$ cat config.mk
export PLATFORM = ihp-sg13g2
export DESIGN_NAME = systolic_matmul_nxn
export DESIGN_NICKNAME = d
export VERILOG_FILES = /design/src/rtl/systolic_pkg.sv /design/src/rtl/systolic_pe.sv /design/src/rtl/systolic_matmul_nxn.sv
export SDC_FILE = /design/constraint.sdc
export NUM_CORES = 2
export LEC_CHECK = 0
export ABC_AREA = 1
export BUFFER_PORTS_ARGS = -buffer_cell sg13g2_buf_4
export CAP_MARGIN = 10
export CORE_MARGIN = 20
export CORE_UTILIZATION = 30
export DETAILED_ROUTE_END_ITERATION = 6
export HOLD_SLACK_MARGIN = 0.12
export PLACE_DENSITY = 0.49
export SETUP_SLACK_MARGIN = 0.15
export SLEW_MARGIN = 20
export SYNTH_ARGS = -nofsm -noshare
export SYNTH_HDL_FRONTEND = slang
export SYNTH_SLANG_ARGS = --single-unit
$ cat constraint.sdc
create_clock -name clk -period 2.9 [get_ports clk]
set_input_delay 0 -clock clk [delete_from_list [all_inputs] [get_ports clk]]
set_output_delay 0 -clock clk [all_outputs]
set_load 0.02 [all_outputs]
$ cat src/rtl/systolic_pkg.sv
// Shared types and helpers for the systolic matrix multiplier.
// Optional macro: SYSTOLIC_SAT_EN (saturating accumulation).
package systolic_pkg;

    typedef enum logic [1:0] {
        ST_LOAD,
        ST_FLUSH,
        ST_DRAIN
    } state_e;

    // Product of two DATA_W elements summed over N terms.
    function automatic int acc_width(input int n, input int dw);
        return 2 * dw + $clog2(n);
    endfunction

    // Clamp v to the w-bit range of the selected signedness.
    function automatic logic signed [63:0] sat_clamp(
        input logic signed [63:0] v,
        input int                 w,
        input logic               sgn
    );
        logic signed [63:0] hi;
        logic signed [63:0] lo;
        if (sgn) begin
            hi = (64'sd1 <<< (w - 1)) - 64'sd1;
            lo = -(64'sd1 <<< (w - 1));
        end else begin
            hi = (64'sd1 <<< w) - 64'sd1;
            lo = 64'sd0;
        end
        if (v > hi) return hi;
        if (v < lo) return lo;
        return v;
    endfunction

endpackage

$ cat src/rtl/systolic_pe.sv
// One MAC cell: forwards a right and b down, accumulates a*b.
// Optional macro: SYSTOLIC_SAT_EN (clamped accumulator + flag).
module systolic_pe
    import systolic_pkg::*;
#(
    parameter int DATA_W = 8,
    parameter int ACC_W  = 18
) (
    input  logic              clk,
    input  logic              rst,
    input  logic              clear_i,
    input  logic              mode_i,
    input  logic [DATA_W-1:0] a_i,
    input  logic [DATA_W-1:0] b_i,
    output logic [DATA_W-1:0] a_o,
    output logic [DATA_W-1:0] b_o,
`ifdef SYSTOLIC_SAT_EN
    output logic              sat_o,
`endif
    output logic [ACC_W-1:0]  acc_o
);

    localparam int P_W = 2 * DATA_W + 2;

    logic [DATA_W-1:0]       a_q;
    logic [DATA_W-1:0]       b_q;
    logic [ACC_W-1:0]        acc_q;
    logic [ACC_W-1:0]        acc_d;
    logic signed [DATA_W:0]  a_x;
    logic signed [DATA_W:0]  b_x;
    logic signed [P_W-1:0]   prod;

    // Extend operands by one bit so one signed multiply serves both modes.
    always_comb begin
        a_x  = {mode_i & a_i[DATA_W-1], a_i};
        b_x  = {mode_i & b_i[DATA_W-1], b_i};
        prod = P_W'(a_x) * P_W'(b_x);
    end

`ifdef SYSTOLIC_SAT_EN
    logic               sat_q;
    logic               sat_d;
    logic signed [63:0] acc_x;
    logic signed [63:0] sum_x;
    logic signed [63:0] clamp_x;

    // Exact sum in a wide domain, then clamp; the flag is sticky per job.
    always_comb begin
        acc_x   = mode_i ? 64'(signed'(acc_q)) : 64'(acc_q);
        sum_x   = acc_x + 64'(prod);
        clamp_x = sat_clamp(sum_x, ACC_W, mode_i);
        acc_d   = clamp_x[ACC_W-1:0];
        sat_d   = sat_q | (clamp_x != sum_x);
    end

    // Saturation flag register.
    always_ff @(posedge clk or negedge rst) begin
        if (!rst) begin
            sat_q <= 1'b0;
        end else begin
            sat_q <= clear_i ? 1'b0 : sat_d;
        end
    end

    assign sat_o = sat_q;
`else
    localparam int X_W = (ACC_W > P_W) ? ACC_W : P_W;

    logic [X_W-1:0] sum_w;

    // Plain modulo-2^ACC_W accumulation.
    always_comb begin
        sum_w = X_W'(acc_q) + X_W'(prod);
        acc_d = sum_w[ACC_W-1:0];
    end
`endif

    // Operand pass-through and accumulator registers.
    always_ff @(posedge clk or negedge rst) begin
        if (!rst) begin
            a_q   <= '0;
            b_q   <= '0;
            acc_q <= '0;
        end else begin
            a_q   <= a_i;
            b_q   <= b_i;
            acc_q <= clear_i ? '0 : acc_d;
        end
    end

    assign a_o   = a_q;
    assign b_o   = b_q;
    assign acc_o = acc_q;

endmodule

$ cat src/rtl/systolic_matmul_nxn.sv
// Output-stationary N x N systolic multiplier, C = A x B, streamed.
// Optional macro: SYSTOLIC_SAT_EN (saturation and out_sat port).
module systolic_matmul_nxn
    import systolic_pkg::*;
#(
    parameter int N      = 4,
    parameter int DATA_W = 8,
    parameter int ACC_W  = acc_width(N, DATA_W)
) (
    input  logic                  clk,
    input  logic                  rst,
    input  logic                  signed_mode,
    input  logic                  in_valid,
    output logic                  in_ready,
    input  logic [N*DATA_W-1:0]   in_a,
    input  logic [N*DATA_W-1:0]   in_b,
    output logic                  out_valid,
    input  logic                  out_ready,
    output logic [N*ACC_W-1:0]    out_data,
    output logic [$clog2(N)-1:0]  out_row,
    output logic                  out_last,
`ifdef SYSTOLIC_SAT_EN
    output logic [N-1:0]          out_sat,
`endif
    output logic                  busy
);

    localparam int RW = $clog2(N);
    localparam int FW = $clog2(2 * N);

    state_e        state_q;
    state_e        state_d;
    logic [RW-1:0] beat_q;
    logic [RW-1:0] beat_d;
    logic [RW-1:0] row_q;
    logic [RW-1:0] row_d;
    logic [FW-1:0] fl_q;
    logic [FW-1:0] fl_d;
    logic          rdy_q;
    logic          rdy_d;
    logic          mode_q;
    logic          mode_d;

    logic accept;
    logic clear;
    logic mode_eff;

    logic [DATA_W-1:0] inj_a  [N];
    logic [DATA_W-1:0] inj_b  [N];
    logic [DATA_W-1:0] sk_a_q [N][N-1];
    logic [DATA_W-1:0] sk_b_q [N][N-1];
    logic [DATA_W-1:0] a_w    [N][N+1];
    logic [DATA_W-1:0] b_w    [N+1][N];
    logic [ACC_W-1:0]  acc_w  [N][N];
`ifdef SYSTOLIC_SAT_EN
    logic              sat_w  [N][N];
`endif

    assign accept = in_valid & rdy_q;
    assign clear  = (state_q == ST_DRAIN) & out_ready
                  & (row_q == RW'(N - 1));

    // The first beat's product meets PE(0,0) before the mode is latched.
    assign mode_eff = (accept && beat_q == '0) ? signed_mode : mode_q;

    // Next-state logic: load N beats, flush 2N-1 cycles, drain N rows.
    always_comb begin
        state_d = state_q;
        beat_d  = beat_q;
        row_d   = row_q;
        fl_d    = fl_q;
        mode_d  = mode_q;
        unique case (state_q)
            ST_LOAD: begin
                if (accept) begin
                    if (beat_q == '0) mode_d = signed_mode;
                    if (beat_q == RW'(N - 1)) begin
                        beat_d  = '0;
                        fl_d    = '0;
                        state_d = ST_FLUSH;
                    end else begin
                        beat_d = beat_q + RW'(1);
                    end
                end
            end
            ST_FLUSH: begin
                if (fl_q == FW'(2 * N - 2)) begin
                    state_d = ST_DRAIN;
                end else begin
                    fl_d = fl_q + FW'(1);
                end
            end
            ST_DRAIN: begin
                if (out_ready) begin
                    if (row_q == RW'(N - 1)) begin
                        row_d   = '0;
                        beat_d  = '0;
                        state_d = ST_LOAD;
                    end else begin
                        row_d = row_q + RW'(1);
                    end
                end
            end
            default: state_d = ST_LOAD;
        endcase
        rdy_d = (state_d == ST_LOAD);
    end

    // Control state registers.
    always_ff @(posedge clk or negedge rst) begin
        if (!rst) begin
            state_q <= ST_LOAD;
            beat_q  <= '0;
            row_q   <= '0;
            fl_q    <= '0;
            rdy_q   <= 1'b0;
            mode_q  <= 1'b0;
        end else begin
            state_q <= state_d;
            beat_q  <= beat_d;
            row_q   <= row_d;
            fl_q    <= fl_d;
            rdy_q   <= rdy_d;
            mode_q  <= mode_d;
        end
    end

    // Idle cycles inject zeros so bubbles contribute nothing.
    always_comb begin
        for (int i = 0; i < N; i++) begin
            inj_a[i] = accept ? in_a[i*DATA_W +: DATA_W] : '0;
            inj_b[i] = accept ? in_b[i*DATA_W +: DATA_W] : '0;
        end
    end

    // Skew shift chains; lane i is tapped at depth i.
    always_ff @(posedge clk or negedge rst) begin
        if (!rst) begin
            for (int i = 0; i < N; i++) begin
                for (int d = 0; d < N - 1; d++) begin
                    sk_a_q[i][d] <= '0;
                    sk_b_q[i][d] <= '0;
                end
            end
        end else begin
            for (int i = 0; i < N; i++) begin
                sk_a_q[i][0] <= inj_a[i];
                sk_b_q[i][0] <= inj_b[i];
                for (int d = 1; d < N - 1; d++) begin
                    sk_a_q[i][d] <= sk_a_q[i][d-1];
                    sk_b_q[i][d] <= sk_b_q[i][d-1];
                end
            end
        end
    end

    for (genvar i = 0; i < N; i++) begin : g_edge
        if (i == 0) begin : g_d0
            assign a_w[0][0] = inj_a[0];
            assign b_w[0][0] = inj_b[0];
        end else begin : g_dn
            assign a_w[i][0] = sk_a_q[i][i-1];
            assign b_w[0][i] = sk_b_q[i][i-1];
        end
    end

    for (genvar i = 0; i < N; i++) begin : g_row
        for (genvar j = 0; j < N; j++) begin : g_col
            systolic_pe #(
                .DATA_W (DATA_W),
                .ACC_W  (ACC_W)
            ) u_pe (
                .clk     (clk),
                .rst     (rst),
                .clear_i (clear),
                .mode_i  (mode_eff),
                .a_i     (a_w[i][j]),
                .b_i     (b_w[i][j]),
                .a_o     (a_w[i][j+1]),
                .b_o     (b_w[i+1][j]),
`ifdef SYSTOLIC_SAT_EN
                .sat_o   (sat_w[i][j]),
`endif
                .acc_o   (acc_w[i][j])
            );
        end
    end

    // Present the selected accumulator row; zero outside DRAIN.
    always_comb begin
        out_valid = (state_q == ST_DRAIN);
        busy      = (state_q != ST_LOAD);
        out_row   = row_q;
        out_last  = out_valid & (row_q == RW'(N - 1));
        out_data  = '0;
`ifdef SYSTOLIC_SAT_EN
        out_sat   = '0;
`endif
        for (int j = 0; j < N; j++) begin
            if (out_valid) begin
                out_data[j*ACC_W +: ACC_W] = acc_w[row_q][j];
`ifdef SYSTOLIC_SAT_EN
                out_sat[j] = sat_w[row_q][j];
`endif
            end
        end
    end

    assign in_ready = rdy_q;

endmodule
==> impl_table.tex <==
\begin{tabular}{lr}
\hline
Metric & Value \\
\hline
\multicolumn{2}{l}{\textbf{CTS}} \\
Number of H-tree branching levels & 4 \\
Buffer type at the clock tree root & sg13g2\_buf\_16 \\
Number of buffers on the longest clock path & 3 \\
Number of sinks driven by the clock tree & approximately 590 \\
Later-pin clock latency in the skew report & 390 ps \\
Clock tree from TritonCTS & done \\
Clock input transition at the sequential cells of the worst setup and hold paths & 30 ps \\
Total CTS buffers & 91 \\
\multicolumn{2}{l}{\textbf{Timing}} \\
Worst slew pin tran & 812 ps \\
Fmax & 278 MHz \\
Final number of setup-violating endpoints & 128 \\
Clock period minus worst slack & 3600 ps \\
Worst relative slew slack & 67.6\% \\
Aggregate negative setup slack & -49160 ps \\
Setup repair after global routing missed its margin & true \\
Final setup margin & -697 ps \\
Final hold viol count & 0 \\
Pins Over Slew Limit & 0 \\
Final setup skew & 22.3 ps \\
Pins over their fanout limit & 1 \\
Share of the clock period used by the worst path & 124\% \\
\multicolumn{2}{l}{\textbf{Synthesis}} \\
Synth top area cells & sg13g2\_dfrbpq\_1, sg13g2\_xnor2\_1, sg13g2\_nand2\_1 \\
Synth top area share & 18.9\% \\
Most instantiated flip-flop cell in the synthesis netlist & sg13g2\_dfrbpq\_1 \\
List of most frequent post-synthesis cells & sg13g2\_nand2\_1, sg13g2\_inv\_1, sg13g2\_xnor2\_1, sg13g2\_nor2\_1, sg13g2\_a21oi\_1 \\
Gate count of the mapped netlist & 13.6k \\
Register bit count reported by yosys & 587 \\
Net count of the mapped netlist & 13.7k \\
Post-synthesis average cell area & 11.2 um\^{}2 \\
Netlist area before placement & approximately 0.15 mm\^{}2 \\
Post-synthesis sequential area ratio & 18.9\% \\
Cell type with the highest aggregate area in the netlist & sg13g2\_dfrbpq\_1 \\
Number of library cell types mapped by synthesis & 38 \\
Cell with the most instances after synthesis & sg13g2\_nand2\_1 \\
Count of synthesis-stage warnings from yosys & 1 \\
\multicolumn{2}{l}{\textbf{Global route}} \\
Number of global-route vias before repair & 90.5k \\
Maximum number of pins on one net before global-route repair & 17 \\
Number of antenna violations at the first check in global routing & 5 \\
GRT Overall Usage & 8.02\% \\
Remaining global-route overflow & 0 \\
Wire length of the first global-routing pass & 562 mm \\
\multicolumn{2}{l}{\textbf{Placement}} \\
Final HPWL DP & 303 mm \\
Total cell area at the placement stage & 0.181 mm\^{}2 \\
Final weighted congestion in routability-driven placement & 0.474 \\
I/O Buffers & 146 \\
Post-Place Worst Slack & -602 ps \\
\multicolumn{2}{l}{\textbf{Routing}} \\
Initial DRC count & approximately 3.3k \\
Residual DRC count & 0 \\
Per-cell routed wire length & 19.3 um \\
Antenna viol nets, final & 0 \\
Number of detailed-routing iterations run before antenna repair & 5 \\
Total detailed-routing wirelength & around 360 mm \\
Via total after detailed routing & 92.7k \\
Vias per cell & 4.97 \\
\multicolumn{2}{l}{\textbf{Cells and area}} \\
Ratio of cells with drive above 1 in the final layout & 9.49\% \\
Final net count & 18.7k \\
Number of antenna cells inserted & 0 \\
Layout overhead on the synthesized area & 27.8\% \\
Cell area after layout & 0.195 mm\^{}2 \\
\multicolumn{2}{l}{\textbf{Floorplanning}} \\
Initial core utilization & 30.3\% \\
Number of core rows & 187 \\
Area of the core region & around 0.50 mm\^{}2 \\
Die X & 753 um \\
Num ports & 147 \\
Die Span Y & 753 um \\
Die footprint & 0.567 mm\^{}2 \\
Total number of tap cells & 0 \\
\multicolumn{2}{l}{\textbf{Critical path}} \\
Largest driver fanout on the critical path & 6 \\
Capturing element type of the critical path & flip-flop \\
Critical Path AT & $\sim$3900 ps \\
Cell repeated most along the worst path & sg13g2\_buf\_1 \\
Worst EP required & 3160 ps \\
Master of the slowest instance on the critical path & sg13g2\_dfrbpq\_2 \\
Crit Path Category & flip-flop to flip-flop \\
Stage delay of the slowest cell on the critical path & 180 ps \\
Nature of the critical path startpoint & flip-flop \\
\multicolumn{2}{l}{\textbf{Power}} \\
Tot Pwr & 62.6 mW \\
Leakage dissipation & 20000 nW \\
Max rail drop VDD & 0.0216 V \\
P per Cell Area & 321 mW/mm\^{}2 \\
\multicolumn{2}{l}{\textbf{Worst hold path}} \\
Type of the most critical hold path & flip-flop to flip-flop \\
\multicolumn{2}{l}{\textbf{Status}} \\
Status & complete, but fails checks \\
Failing checks & max-fanout violations, negative setup slack \\
\multicolumn{2}{l}{\textbf{Job}} \\
Max-cap check violation count & 0 \\
\hline
\end{tabular}
## flip-flops by register name (all words and copies together) (netlist names)
| name | flops |
|---|---|
| fl_q | 3 |
| b_w | 24 |
| sk_b_q | 24 |
| beat_q | 2 |
| state_q | 2 |
| sk_a_q | 24 |
| in_ready | 1 |
| mode_q | 1 |
| g_row.g_col.u_pe.acc_o | 288 |
| out_row | 2 |
| g_row.g_col.u_pe.b_o | 96 |
| a_w | 24 |
| g_row.g_col.u_pe.a_o | 96 |
## path summary, 6_finish.rpt
path,startpoint,to,slack (ps),depth (start not counted)
hold reg to reg,sk_b_q[44],b_w[140],190,0
min in group asynchronous,rst,g_row[0].g_col[3].u_pe.acc_o[8],420,3
hold / removal,sk_b_q[44],b_w[140],190,0
max in group asynchronous,rst,g_row[0].g_col[1].u_pe.a_o[5],1580,7
setup reg to reg,in_ready,g_row[0].g_col[0].u_pe.acc_o[3],-700,40
setup / recovery,in_ready,g_row[0].g_col[0].u_pe.acc_o[3],-700,40
## critical path, delay by kind of cell, from the launching register on
kind	cells	cell delay, ps
DFF	1	180
xor gates and xnor gates	5	690
and+or+nand+nor	6	510
AOI/OAI and AO/OA	1	60
buffers and inverters	28	2000
## where the power goes
group / total (mW) / internal [mW] / switching (mW)
Clock: 7.78 / 4.86 / 2.90
Combinational: 37.6 / 18.2 / 19.4
Sequential: 17.2 / 15.2 / 2.02
## what timing repair did
action,in CTS,in global routing
endpoints found under the hold margin,135,0
setup buffers,357,274
gates resized for setup,141,336
endpoints found under the setup margin,163,194
pin swaps,297,555
hold buffers,134,0
## per-stage QoR
step                utilization, %  cells  hold WS (ps)
global placement              36.0  17778           154
floorplan                        -  13628          90.1
finish                        38.7  18642           187
CTS                           38.0  18368           134
global route                  38.7  18642           174
detailed placement            36.0  17778           154
## layout make-up
cell class | instances | area, um^2
multi-input cells | 10613 | 106000
clock buffers | 97 | 4400
fillers | 34263 | 309000
repair buffers | 5699 | 46300
clock inverters | 2 | 16.3
flip-flops and latches | 587 | 28800
inverters | 1644 | 9280
## layout by cell type, fill, tap and decap left out, drive strengths merged
cell	synthesis	layout
dlygate4sd3	0	134
xnor2	1473	1473
a21o	102	102
nor2b	660	660
and3	32	32
o21ai	574	574
nor2	1252	1252
and2	170	170
a21oi	991	991
buf	784	5662
nor3	159	159
inv	1644	1646
and4	1	1
a22oi	104	104
nand3	897	897
a221oi	72	72
nand2b	522	522
dfrbpq	587	587
xor2	660	660
or2	63	63
nand2	2816	2816
nand4	11	11
nand3b	54	54
## logic make-up after synthesis
| logic type | count (synthesis) | synth area share (%) |
|---|---|---|
| and+or+nand+nor | 6637 | 36.4 |
| DFF | 587 | 18.9 |
| xor gates and xnor gates | 2133 | 20.3 |
| buffers and inverters | 2428 | 12.7 |
| AOI/OAI and AO/OA | 1843 | 11.7 |
## routing by layer
layer	vias to the layer above	global-route usage (%)	wire length (um)	part of all wire (%)
Metal5	-	0	45	0.012
Metal4	10	0.0859	7820	2.2
Metal3	1020	12.8	152000	42
Metal2	39024	19.8	201000	56
Metal1	52655	-	-	-
(Power assumes the default switching activity.)
